===== src/rtl/uart_sync_fifo.sv =====
// Single-clock FIFO for the UART transmit path.
// The writer is the CPU-side register interface and the reader is the transmit shift engine.
// Occupancy and status flags are registered, so none of them depend combinationally on winc/rinc.
// Overflow and underflow are sticky until err_clr.
// FWFT=1 shows the head entry combinationally; FWFT=0 loads a data register on each accepted read.
module uart_sync_fifo #(
  parameter int DATA_WIDTH = 8,
  parameter int FIFO_DEPTH = 16,
  parameter int PTR_WIDTH  = $clog2(FIFO_DEPTH) + 1,
  parameter int AF_THRESH  = FIFO_DEPTH - 2,
  parameter int AE_THRESH  = 2,
  parameter bit FWFT       = 1'b1
) (
  input  logic                  i_riscv_fifo_clk,
  input  logic                  i_riscv_fifo_rst_n,
  input  logic                  i_riscv_fifo_flush,
  input  logic                  i_riscv_fifo_err_clr,
  input  logic                  i_riscv_fifo_winc,
  input  logic [DATA_WIDTH-1:0] i_riscv_fifo_wdata,
  input  logic                  i_riscv_fifo_rinc,
  output logic [DATA_WIDTH-1:0] o_riscv_fifo_rdata,
  output logic                  o_riscv_fifo_full,
  output logic                  o_riscv_fifo_empty,
  output logic                  o_riscv_fifo_almost_full,
  output logic                  o_riscv_fifo_almost_empty,
  output logic [PTR_WIDTH-1:0]  o_riscv_fifo_count,
  output logic                  o_riscv_fifo_overflow,
  output logic                  o_riscv_fifo_underflow
);

  localparam int AW = PTR_WIDTH - 1;
  localparam logic [PTR_WIDTH-1:0] DEPTH_C = PTR_WIDTH'(FIFO_DEPTH);
  localparam logic [PTR_WIDTH-1:0] AF_C    = PTR_WIDTH'(AF_THRESH);
  localparam logic [PTR_WIDTH-1:0] AE_C    = PTR_WIDTH'(AE_THRESH);
  localparam logic [PTR_WIDTH-1:0] ONE_C   = PTR_WIDTH'(1);
  localparam logic [PTR_WIDTH-1:0] ZERO_C  = PTR_WIDTH'(0);

  logic [DATA_WIDTH-1:0] mem_q [FIFO_DEPTH];

  logic [PTR_WIDTH-1:0] wptr_q, wptr_d;
  logic [PTR_WIDTH-1:0] rptr_q, rptr_d;
  logic [PTR_WIDTH-1:0] count_q, count_d;
  logic                 full_q, full_d;
  logic                 empty_q, empty_d;
  logic                 afull_q, afull_d;
  logic                 aempty_q, aempty_d;
  logic                 ovf_q, ovf_d;
  logic                 unf_q, unf_d;

  logic                 rd_ok_s, wr_ok_s, mem_we_s, rd_ld_s;
  logic                 ovf_evt_s, unf_evt_s;
  logic [AW-1:0]        waddr_s, raddr_s;

  // Request acceptance and error events, all decided from registered status only
  always_comb begin
    rd_ok_s   = i_riscv_fifo_rinc & ~empty_q;
    wr_ok_s   = i_riscv_fifo_winc & (~full_q | rd_ok_s);
    ovf_evt_s = i_riscv_fifo_winc & ~wr_ok_s & ~i_riscv_fifo_flush;
    unf_evt_s = i_riscv_fifo_rinc & ~rd_ok_s & ~i_riscv_fifo_flush;
    mem_we_s  = wr_ok_s & ~i_riscv_fifo_flush & i_riscv_fifo_rst_n;
    rd_ld_s   = rd_ok_s & ~i_riscv_fifo_flush;
    waddr_s   = wptr_q[AW-1:0];
    raddr_s   = rptr_q[AW-1:0];
  end

  // Next pointers, occupancy and decoded status; flush overrides any request this cycle
  always_comb begin
    wptr_d = wptr_q;
    rptr_d = rptr_q;
    if (i_riscv_fifo_flush) begin
      wptr_d = ZERO_C;
      rptr_d = ZERO_C;
    end else begin
      if (wr_ok_s) begin
        wptr_d = wptr_q + ONE_C;
      end else begin
        wptr_d = wptr_q;
      end
      if (rd_ok_s) begin
        rptr_d = rptr_q + ONE_C;
      end else begin
        rptr_d = rptr_q;
      end
    end
    // Pointers wrap modulo 2*depth, so the difference is the occupancy 0..depth
    count_d  = wptr_d - rptr_d;
    full_d   = (count_d == DEPTH_C);
    empty_d  = (count_d == ZERO_C);
    afull_d  = (count_d >= AF_C);
    aempty_d = (count_d <= AE_C);
  end

  // Sticky error flags: a new error event in the same cycle beats err_clr
  always_comb begin
    ovf_d = ovf_q;
    unf_d = unf_q;
    if (i_riscv_fifo_err_clr) begin
      ovf_d = ovf_evt_s;
      unf_d = unf_evt_s;
    end else begin
      ovf_d = ovf_q | ovf_evt_s;
      unf_d = unf_q | unf_evt_s;
    end
  end

  // Control and status registers with synchronous active-low reset
  always_ff @(posedge i_riscv_fifo_clk) begin
    if (!i_riscv_fifo_rst_n) begin
      wptr_q   <= ZERO_C;
      rptr_q   <= ZERO_C;
      count_q  <= ZERO_C;
      full_q   <= 1'b0;
      empty_q  <= 1'b1;
      afull_q  <= 1'b0;
      aempty_q <= 1'b1;
      ovf_q    <= 1'b0;
      unf_q    <= 1'b0;
    end else begin
      wptr_q   <= wptr_d;
      rptr_q   <= rptr_d;
      count_q  <= count_d;
      full_q   <= full_d;
      empty_q  <= empty_d;
      afull_q  <= afull_d;
      aempty_q <= aempty_d;
      ovf_q    <= ovf_d;
      unf_q    <= unf_d;
    end
  end

  // Storage array; deliberately not reset
  always_ff @(posedge i_riscv_fifo_clk) begin
    if (mem_we_s) begin
      mem_q[waddr_s] <= i_riscv_fifo_wdata;
    end
  end

  generate
    if (FWFT) begin : g_show_ahead
      // Head entry is presented directly; it is only meaningful while not empty
      assign o_riscv_fifo_rdata = mem_q[raddr_s];
    end else begin : g_registered
      logic [DATA_WIDTH-1:0] rdata_q;

      // Read data register: loads on an accepted read and holds otherwise
      always_ff @(posedge i_riscv_fifo_clk) begin
        if (!i_riscv_fifo_rst_n) begin
          rdata_q <= {DATA_WIDTH{1'b0}};
        end else if (rd_ld_s) begin
          rdata_q <= mem_q[raddr_s];
        end else begin
          rdata_q <= rdata_q;
        end
      end

      assign o_riscv_fifo_rdata = rdata_q;
    end
  endgenerate

  assign o_riscv_fifo_full         = full_q;
  assign o_riscv_fifo_empty        = empty_q;
  assign o_riscv_fifo_almost_full  = afull_q;
  assign o_riscv_fifo_almost_empty = aempty_q;
  assign o_riscv_fifo_count        = count_q;
  assign o_riscv_fifo_overflow     = ovf_q;
  assign o_riscv_fifo_underflow    = unf_q;

endmodule


===== config.mk =====
export PLATFORM = asap7
export DESIGN_NAME = uart_sync_fifo
export DESIGN_NICKNAME = d
export VERILOG_FILES = /design/src/rtl/uart_sync_fifo.sv
export SDC_FILE = /design/constraint.sdc
export NUM_CORES = 1
export LEC_CHECK = 0
export ABC_AREA = 1
export BUFFER_PORTS_ARGS = -buffer_cell BUFx3_ASAP7_75t_R
export CAP_MARGIN = 5
export CELL_PAD_IN_SITES_DETAIL_PLACEMENT = 0
export CELL_PAD_IN_SITES_GLOBAL_PLACEMENT = 1
export CORE_ASPECT_RATIO = 1.5
export CORE_MARGIN = 1
export CORE_UTILIZATION = 26
export CORNER = TC
export CTS_CLUSTER_DIAMETER = 15
export DETAILED_ROUTE_END_ITERATION = 10
export PLACE_DENSITY_LB_ADDON = 0.1
export SYNTH_ARGS = -nofsm -noshare
export SYNTH_HDL_FRONTEND = slang
export SYNTH_SLANG_ARGS = --single-unit
export TNS_END_PERCENT = 20

===== constraint.sdc =====
# times in ps, capacitances in fF
create_clock -name i_riscv_fifo_clk -period 489 [get_ports i_riscv_fifo_clk]
set_clock_uncertainty 15 [all_clocks]
set_input_delay 97.8 -clock i_riscv_fifo_clk [delete_from_list [all_inputs] [get_ports i_riscv_fifo_clk]]
set_output_delay 97.8 -clock i_riscv_fifo_clk [all_outputs]
set_load 1 [all_outputs]

==> results of run 1 <==
## registers in the layout, indices dropped and copies added, names as in the netlist, 5 cells and up
signal / count
mem_q: 128
o_riscv_fifo_count: 5
wptr_q: 5
rptr_q: 5
## worst min-delay path by stage
stage / start / to / cells past startpoint
5_1_grt: i_riscv_fifo_rst_n / o_riscv_fifo_empty / 2
2_1_floorplan: mem_q[15][0] / mem_q[15][0] / 2
3_3_place_gp: mem_q[15][1] / mem_q[15][1] / 2
6_report: i_riscv_fifo_rst_n / o_riscv_fifo_empty / 2
4_1_cts: i_riscv_fifo_rst_n / o_riscv_fifo_empty / 2
3_5_place_dp: mem_q[15][2] / mem_q[15][2] / 2
## repair_timing
action	in CTS	in global routing
setup buffers	0	1
endpoints found under the setup margin	8	8
hold endpoints to repair	0	0
gates resized for setup	4	3
## critical path, stage by stage, from the launching register on
cell and delay (ps):
DFFHQNx2 76, BUFx3 53, AO21x1 37, AO21x1 25, NAND2x1 15, OA21x2 23
AO32x1 25, BUFx3 18
## cells by family after synthesis
family	count (synthesis)
compound gates	314
simple gates	257
xor+xnor	6
flops	149
fa+ha+maj	1
buf+inv	120
## cells in the final DEF (no fill, tap or decap), drive strengths merged, types with 10 or more instances in the layout
master and instances:
AO32 10, NAND2 41, NOR2 152, OAI21 20
INV 58, OA21 13, DFFHQN 149, BUF 75
OR3 24, AND3 27, AOI21 67, AO21 202
## power breakdown
part	internal [W]	switching, W
Combinational	0.0000464	0.0000466
Clock	0.000326	0.000169
Sequential	0.000389	0.0000126
## layer usage
layer / vias to the layer above / track usage (%) / share of wire [%]
M5: 0 / 1.67 / 1.5
M7: - / 0 / 0
M2: 4021 / 14.7 / 41
M4: 25 / 1.45 / 3.9
M3: 244 / 15.0 / 54
M6: 0 / 0 / 0
M1: 2821 / - / -
## final cells by class
| class | count | area (µm²) |
|---|---|---|
| Timing Repair Buffer | 51 | 4.75 |
| Tap cell | 184 | 5.37 |
| Sequential cell | 149 | 43.5 |
| Multi-Input combinational cell | 578 | 56.3 |
| Inverter | 51 | 2.61 |
| Fill cell | 1872 | 293 |
| Clock inverter | 7 | 0.598 |
| Clock buffer | 24 | 7.30 |
## per-stage QoR
| stage | std cells | hold WS [ps] | util, % | setup slack, ps | power [W] |
|---|---|---|---|---|---|
| 5_1_grt | 1044 | 20.9 | 29.1 | 0.744 | 0.00101 |
| 2_1_floorplan | 847 | 52.2 | - | 107 | 0.000481 |
| 6_report | 1044 | 23.0 | 29.1 | 12.5 | 0.000990 |
| 3_5_place_dp | 1012 | 53.4 | 27.2 | 55.8 | 0.000505 |
| 3_3_place_gp | 1012 | 53.6 | 27.2 | 60.6 | 0.000505 |
| 4_1_cts | 1043 | 19.6 | 29.1 | 2.46 | 0.000999 |
==> metrics.txt, run 1 <==
status=complete, no violations; gr ovfl total=0; DRC=0; input/output buffers=32; Startpoint Class=register; TNS Setup=0 ps; P&R area growth vs syn=10.8%; worst skew pair latency=80 ps; CTS Hold Bufs=0; row cnt=92; WL final=2780 µm; max cap viols=0; vias in the first global route=6600; H-tree levels=4; post-route minimum period=477 ps; Post-DP Area=112 µm²; drt wl/cell=2.66 µm; Synth top area share=40.0%; global-route wire length before repair=4060 µm; top post-synthesis cells by area=DFFHQNx1 40%, AO21x1 15%, NOR2x1 12%; clock buffer depth=2; core area=413 µm²; DRT M2 WL=1140 µm; XOR/XNOR share of the synthesized area=0.886%; Critical Path RT=376 ps; cell count after synthesis=847; Final Max Slew Viols=0; CTS buffer count=17; share of layout cells above drive strength 1=18.0%; Die Area=505 µm²; GRT Resource Usage Total=6.82%; Rel. slew slack=45.4%; Post-synth top cells=190 x AO21x1, 149 x DFFHQNx1, 148 x NOR2x1; Initial DRC Count=118; Die W=18.7 µm; Final Hold Viols=0; RD Place Congestion=0.539; vias per inst=6.81; top_reg_cell synth=DFFHQNx1; r2r endpoint=o_riscv_fifo_almost_full; Synth cell types=31; Adder-Cell Fraction of Synth Area=0.188%; Yosys reg bits=149; DRT Pass-1 Iters=2; WL M3=1500 µm; CTS tree=built; leading area contributor after synthesis=DFFHQNx1; final period utilization=97.5%; syn_nets=862; initial cell density of the core=26.3%; fraction of registers with async set/reset=0%; Hold Crit Class=in2reg; detailed-route via count=7111; pin count of the biggest net entering global routing=37; CP arrival=364 ps; RSZ-0062 raised after global routing=false; Crit. End Element=output port; PwrDens=8230 mW/mm²; R2R Setup Slk=99 ps; detailed placement HPWL=1910 µm; fin area=120 µm²; Crit Reg-Reg Startpoint=rptr_q[0]; Lkg Pwr=117 nW; compound-cell area share of the yosys netlist=28.4%; crit path from=rptr_q[0]; crit path capture=o_riscv_fifo_rdata[7]; syn avg cell area=0.128 µm²; Seq/Total Area, Yosys=40.0%; Ys Warns=1; Diodes inserted=0; main combinational cell family by area after synthesis=compound AO/OA/AOI/OAI gates; actual slew at the worst max-slew pin=175 ps; VDD IR-drop max=4.03 mV; Top Ports=33; clock tree sinks=149; chip height=27.0 µm; CTS clk-pin slew, worst paths=14 ps; Synth Cell Area=109 µm²; simple-gate share of the synthesized area=22.3%; # nets final=863; kind of critical path=reg2out; worst-case reg-to-reg path depth=13; CTS Root Cell=BUFx8; Setup Viol. Count Final=0; Max Fclk=2100 MHz; count leader, synth=AO21x1; Crit Path Max Fanout=27; Final ANT Viol Nets=0; routed length on M4=108 µm
(Power assumes the default switching activity.)
==> inputs of run 2 (changes only) <==
Settings changed: CORE_ASPECT_RATIO 1.5 to default, CORE_UTILIZATION 26 to 50.
==> run 2 against run 1 <==
  * Global-route usage rose by 2.7 points
  * First-iteration DRC count fell by 0.85%
  * Utilization rose by 24 points
  * Setup slack improved by 1.1 ps
  * Critical path depth rose by 1
  * Final area fell by 4.7%
  * Register-to-register slack got worse by 9.7 ps
  * Sequential power barely moved
  * Cell count fell by 8.2%
  * Flip-flop and latch count did not move
  * Critical path type unchanged
  * Highest routed layer unchanged
==> metrics.txt, run 2 (synthesized netlist as in run 1, its figures left out) <==
status=complete, no violations; CTS clk-pin slew, worst paths=17 ps (+3 ps); max cap viols=0 (unchanged); cell breakdown of the critical path=INVx6 -> BUFx6f -> AO21x1 -> AO21x1 -> AND3x1 -> NOR2x1 -> AO32x1 -> BUFx3; clock buffer depth=2 (unchanged); Die W=16.7 µm (-10%); H-tree levels=4 (unchanged); P&R area growth vs syn=5.62%; Gate power share=10.6% (+1.2 points); Die Area=280 µm² (-45%); WL final=2150 µm (-23%); VDD IR-drop max=2.49 mV (-38%); final period utilization=97.2% (-0.22 points); Startpoint Class=register; Diodes inserted=0 (unchanged); Hold Crit Class=in2reg; vias in the first global route=6515 (-1.3%); Final Max Slew Viols=0 (unchanged); global-route wire length before repair=3390 µm (-16%); Setup Viol. Count Final=0 (unchanged); Sw Pwr=0.000196 W (-14%); Max Fclk=2100 MHz (+0.23%); CTS Hold Bufs=0 (unchanged); vias per inst=7.41 (+8.8%); RSZ-0062 raised after global routing=false; Int Pwr=0.000646 W (-15%); DRT Pass-1 Iters=4 (+2); chip height=16.7 µm (-38%); Crit. End Element=output port; filler instances=1102 (-41%); drt wl/cell=2.25 µm (-16%); max reg flops=128 (unchanged); actual slew at the worst max-slew pin=160 ps (-14.5 ps); Slowest-stage cell, CP=DFFHQNx2; Lkg Pwr=110 nW (-5.4%); detailed placement HPWL=1380 µm (-28%); Final ANT Viol Nets=0 (unchanged); CTS buffer count=17 (unchanged); clock tree sinks=149 (unchanged); Final Hold Viols=0 (unchanged); kind of critical path=reg2out; CP top delay family=buffers and inverters; gr ovfl total=0 (unchanged); Crit path largest cell delay=73 ps (-4 ps); Critical Path RT=376 ps (about the same); post-route minimum period=475 ps (-1.10 ps); TNS Setup=0 ps (unchanged); input/output buffers=32 (unchanged); Sw Ratio=23.3% (+0.23 points); DRC=0 (unchanged); Sequential Power Share=47.5% (+6.9 points); pin count of the biggest net entering global routing=65 (+76%); detailed-route via count=7099 (-0.17%); initial cell density of the core=50.7% (+24 points); GRT Resource Usage Total=9.48% (+2.7 points); most frequent cells in the layout=190 x AO21x1, 148 x NOR2x1, 148 x DFFHQNx1; row cnt=54 (-41%); share of layout cells above drive strength 1=16.9% (-1.1 points); PwrDens=7340 mW/mm² (-11%); CTS tree=built; Post-CTS Setup Repair Bufs=0 (unchanged); Clock power frac=41.9% (-8.1 points); Initial DRC Count=117 (-0.85%); worst path bufs/invs=3 (+1); # nets final=854 (-1.0%); worst skew pair latency=88 ps (+8 ps); Rel. slew slack=49.9% (+4.5 points); CP arrival=363 ps (about the same); Top Ports=33 (unchanged); core area=214 µm² (-48%); Worst path most repeated cell=AO21x1; RD Place Congestion=0.561 (+3.9%); register bank with the most flops=mem_q; Layout Utilization=53.6% (+24 points); CTS Root Cell=BUFx4; commonest non-fill, non-tap cell in the layout=AO21x1; Crit Path Max Fanout=30 (+11%)
-- run 2: cell types whose count changed in the layout (fill, tap and decap cells not counted), sizes merged --
cell  change
BUF       -7
INV       -3
-- run 2: power by group through the flow --
stage	combinational [W]	sequential, W	clock (W)
CTS	0.0000900	0.000401	0.000355
detailed placement	0.0000897	0.000412	0
finish	0.0000896	0.000400	0.000353
floorplan	0.0000715	0.000410	0
global placement	0.0000894	0.000411	0
global route	0.0000941	0.000401	0.000366
-- run 2: routing by layer --
metal	global-route usage, %	vias to the layer above	wire [µm]
M1	-	2803	-
M2	24.0	3939	964
M3	17.8	318	993
M4	2.49	39	157
M5	2.12	0	38
M6	0	0	0
M7	0	-	0
-- run 2: path summary, 6_finish.rpt --
kind,endpoint,from,cells after the start,slack (ps)
setup / recovery,o_riscv_fifo_rdata[3],rptr_q[0],8,14
setup reg to reg,o_riscv_fifo_almost_full,rptr_q[0],12,89
hold / removal,o_riscv_fifo_almost_empty,i_riscv_fifo_rst_n,2,18
hold reg to reg,o_riscv_fifo_overflow,o_riscv_fifo_overflow,2,53
-- run 2: what timing repair did --
| item | 4_1_cts | 5_1_grt |
|---|---|---|
| pin swaps | 0 | 0 |
| endpoints found under the setup margin | 1 | 4 |
| resized for setup | 1 | 5 |
-- run 2: area by class of cell --
cell class                 instances  area [µm²]  share of cell area [%]
multi-input combinational        578        56.3                    49.0
sequential                       149        43.5                    37.9
clock buffer                      26        5.00                    4.36
timing repair buffer              42        3.92                    3.42
tap                              108        3.15                    2.74
inverter                          51        2.61                    2.27
clock inverter                     4       0.350                   0.305
-- run 2: through the flow --
| stage | area [µm²] | worst slack, ps | hold WS, ps | power [W] | std cells |
|---|---|---|---|---|---|
| floorplan | 109 | 107 | 52.2 | 0.000481 | 847 |
| global placement | 109 | 65.2 | 52.7 | 0.000501 | 928 |
| detailed placement | 109 | 56.8 | 52.7 | 0.000501 | 928 |
| CTS | 115 | 4.11 | 14.8 | 0.000846 | 958 |
| global route | 115 | 0.667 | 12.1 | 0.000861 | 958 |
| finish | 115 | 13.6 | 17.8 | 0.000843 | 958 |
==> inputs of run 3 (changes only) <==
Settings changed: ABC_AREA 1 to 0, CORE_UTILIZATION 50 to 49.
==> run 3 against run 2 <==
  * Via count decreased by 3.7%
  * Utilization rose by 0.93 points
  * Cell count grew 0.73%
  * Die area is 1.8% lower
  * Sequential power is 1% lower
  * Clock-buffer cell count decreased by 1
  * Fmax decreased by 0.22%
  * Non-clock buffer count grew 2
  * Largest power group unchanged
  * Sequential share of layout area increased by 0.51 points
  * Synthesized area decreased by 4.0%
  * Global-route usage fell by 0.53 points
==> metrics.txt, run 3 <==
P&R area growth vs syn=8.61%; CTS clk-pin slew, worst paths=16 ps (about the same); DRT M2 WL=874 µm (-9.3%); Diodes inserted=0 (unchanged); Critical Path RT=376 ps (about the same); cell breakdown of the critical path=BUFx6f -> BUFx6f -> OA211x2 -> OA21x2 -> AO21x1 -> AO21x1 -> BUFx3; TNS Setup=0 ps (unchanged); initial cell density of the core=50.2% (-0.54 points); Final ANT Viol Nets=0 (unchanged); PwrDens=7630 mW/mm² (+3.9%); WL final=2020 µm (-6.3%); chip height=16.6 µm (-0.89%); CTS buffer count=17 (unchanged); fraction of registers with async set/reset=0% (unchanged); core area=208 µm² (-2.9%); gr ovfl total=0 (unchanged); global-route wire length before repair=3160 µm (-6.8%); register bank with the most flops=mem_q; Crit path largest cell delay=71 ps (-2 ps); Final Max Slew Viols=0 (unchanged); vias per inst=7.08 (-4.4%); filler instances=1081 (-1.9%); row cnt=53 (-1.9%); vias in the first global route=6251 (-4.1%); Final Hold Viols=0 (unchanged); Top Ports=33 (unchanged); Worst Hold Depth=2 (unchanged); Clock power frac=44.2% (+2.3 points); max cap viols=0 (unchanged); clock buffer depth=2 (unchanged); leading area contributor after synthesis=DFFHQNx1; final period utilization=97.4% (+0.21 points); status=complete, no violations; worst skew pair latency=85 ps (-3 ps); Slowest-stage cell, CP=DFFHQNx3; worst-case reg-to-reg path depth=11 (-1); WL M3=971 µm (-2.2%); syn_nets=856 (-0.70%); VDD IR-drop max=2.74 mV (+9.8%); top post-synthesis cells by area=DFFHQNx1 42%, AO21x1 12%, NOR2x1 11%; Sequential Power Share=45.7% (-1.8 points); # nets final=861 (+0.82%); WHS=24.5 ps (+6.64 ps); share of layout cells above drive strength 1=25.8% (+8.9 points); most frequent cells in the layout=147 x AO21x1, 147 x DFFHQNx1, 126 x NOR2x1; input/output buffers=32 (unchanged); cell count after synthesis=841 (-0.71%); Die Area=275 µm² (-1.8%); drt wl/cell=2.09 µm (-7.0%); routed length on M4=129 µm (-18%); Crit. End Element=output port; Synth Cell Area=104 µm² (-4.0%); count leader, synth=DFFHQNx1; Startpoint Class=register; Post-synth top cells=149 x DFFHQNx1, 147 x AO21x1, 126 x NOR2x1; syn avg cell area=0.124 µm² (-3.3%); Initial DRC Count=132 (+13%); RSZ-0062 raised after global routing=false; detailed-route via count=6833 (-3.7%); Max Fclk=2100 MHz (-0.22%); register area=43.5 µm² (about the same); CTS Hold Bufs=0 (unchanged); Synth cell types=36 (+16%); Crit Path Max Fanout=29 (-3.3%); Gate power share=10.0% (-0.6 points); RD Place Congestion=0.563 (+0.46%); Ys Warns=1 (unchanged); area occupied by multi-input gates=52.9 µm² (-6.0%); Seq/Total Area, Yosys=41.6% (+1.7 points); CTS Root Cell=BUFx4; Int Pwr=0.000669 W (+3.6%); actual slew at the worst max-slew pin=164 ps (+3.59 ps); DRC=0 (unchanged); pin count of the biggest net entering global routing=41 (-37%); Die W=16.6 µm (-0.89%); detailed placement HPWL=1330 µm (-3.6%); Hold Crit Class=in2reg; clock tree sinks=149 (unchanged); Synth top area share=41.6% (+1.7 points); Setup Viol. Count Final=0 (unchanged); top_reg_cell synth=DFFHQNx1; Sw Pwr=0.000195 W (-0.83%); DRT Pass-1 Iters=4 (unchanged); H-tree levels=4 (unchanged); Lkg Pwr=113 nW (+2.7%); CTS tree=built; Yosys reg bits=149 (unchanged); Sw Ratio=22.5% (-0.77 points); Rel. slew slack=48.8% (-1.1 points); max reg flops=128 (unchanged); GRT Resource Usage Total=8.95% (-0.53 points); kind of critical path=reg2out; post-route minimum period=476 ps (+1.02 ps); CP arrival=364 ps (about the same)
-- run 3: cell count changes after synthesis, sizes merged, moves of 8 or more --
cell and change:
OA211 +56, AND2 +28, NAND2 +26, AOI21 -65, OR2 +12, BUF -11, INV +32, NOR2 -26
OAI21 -8, AO21 -55
-- run 3: stage by stage --
step	util (%)	setup WS [ps]	instance area (µm²)	power, W	cells
finish	54.5	12.5	113	0.000864	965
global placement	51.5	32.5	107	0.000492	931
global route	54.5	0.220	113	0.000884	965
floorplan	-	65.9	104	0.000473	841
detailed placement	51.5	26.3	107	0.000493	931
CTS	54.5	6.72	113	0.000869	965
-- run 3: logic make-up after synthesis --
| family | share of synthesized area, % |
|---|---|
| simple gates | 25.1 |
| compound gates | 23.2 |
| flops | 41.6 |
| buf+inv | 7.66 |
| xor+xnor | 1.89 |
| fa+ha+maj | 0.447 |
-- run 3: layout make-up --
cell class | instances | area share, %
flip-flops and latches | 149 | 38.4
clock inverters | 7 | 0.528
clock buffers | 25 | 4.72
inverters | 83 | 3.26
multi-input cells | 551 | 46.7
repair buffers | 44 | 3.71
well taps | 106 | 2.73
-- run 3: worst paths after layout --
kind / start / end / slack [ps]
worst max register to register: o_riscv_fifo_empty / o_riscv_fifo_empty / 64
worst max-delay path: rptr_q[0] / o_riscv_fifo_rdata[7] / 13
worst min register to register: mem_q[2][7] / mem_q[2][7] / 53
worst min-delay path: i_riscv_fifo_rst_n / o_riscv_fifo_almost_empty / 24
-- run 3: repair_timing --
| item | CTS | global route |
|---|---|---|
| setup endpoints to repair | 8 | 8 |
| setup buffers | 2 | 0 |
| resized for setup | 1 | 5 |
-- run 3: worst max-delay path, delay by kind of cell (launching register included) --
| family | cells | cell delay, ps |
|---|---|---|
| compound gates | 4 | 121 |
| buf+inv | 3 | 80 |
| flops | 1 | 71 |
-- run 3: power by group through the flow --
stage	logic, W	clock network, W	registers (W)
final	0.0000868	0.000382	0.000395
after global placement	0.0000854	0	0.000407
after floorplan	0.0000678	0	0.000406
after CTS	0.0000874	0.000386	0.000395
after global routing	0.0000914	0.000397	0.000395
after detailed placement	0.0000861	0	0.000407
-- run 3: layer usage --
layer	share of wire, %	vias to the layer above	GRT usage [%]
M1	-	2772	-
M2	43	3720	21.7
M3	48	304	17.5
M4	6.4	37	2.03
M5	2.1	0	2.24
M6	0	0	0
M7	0	-	0
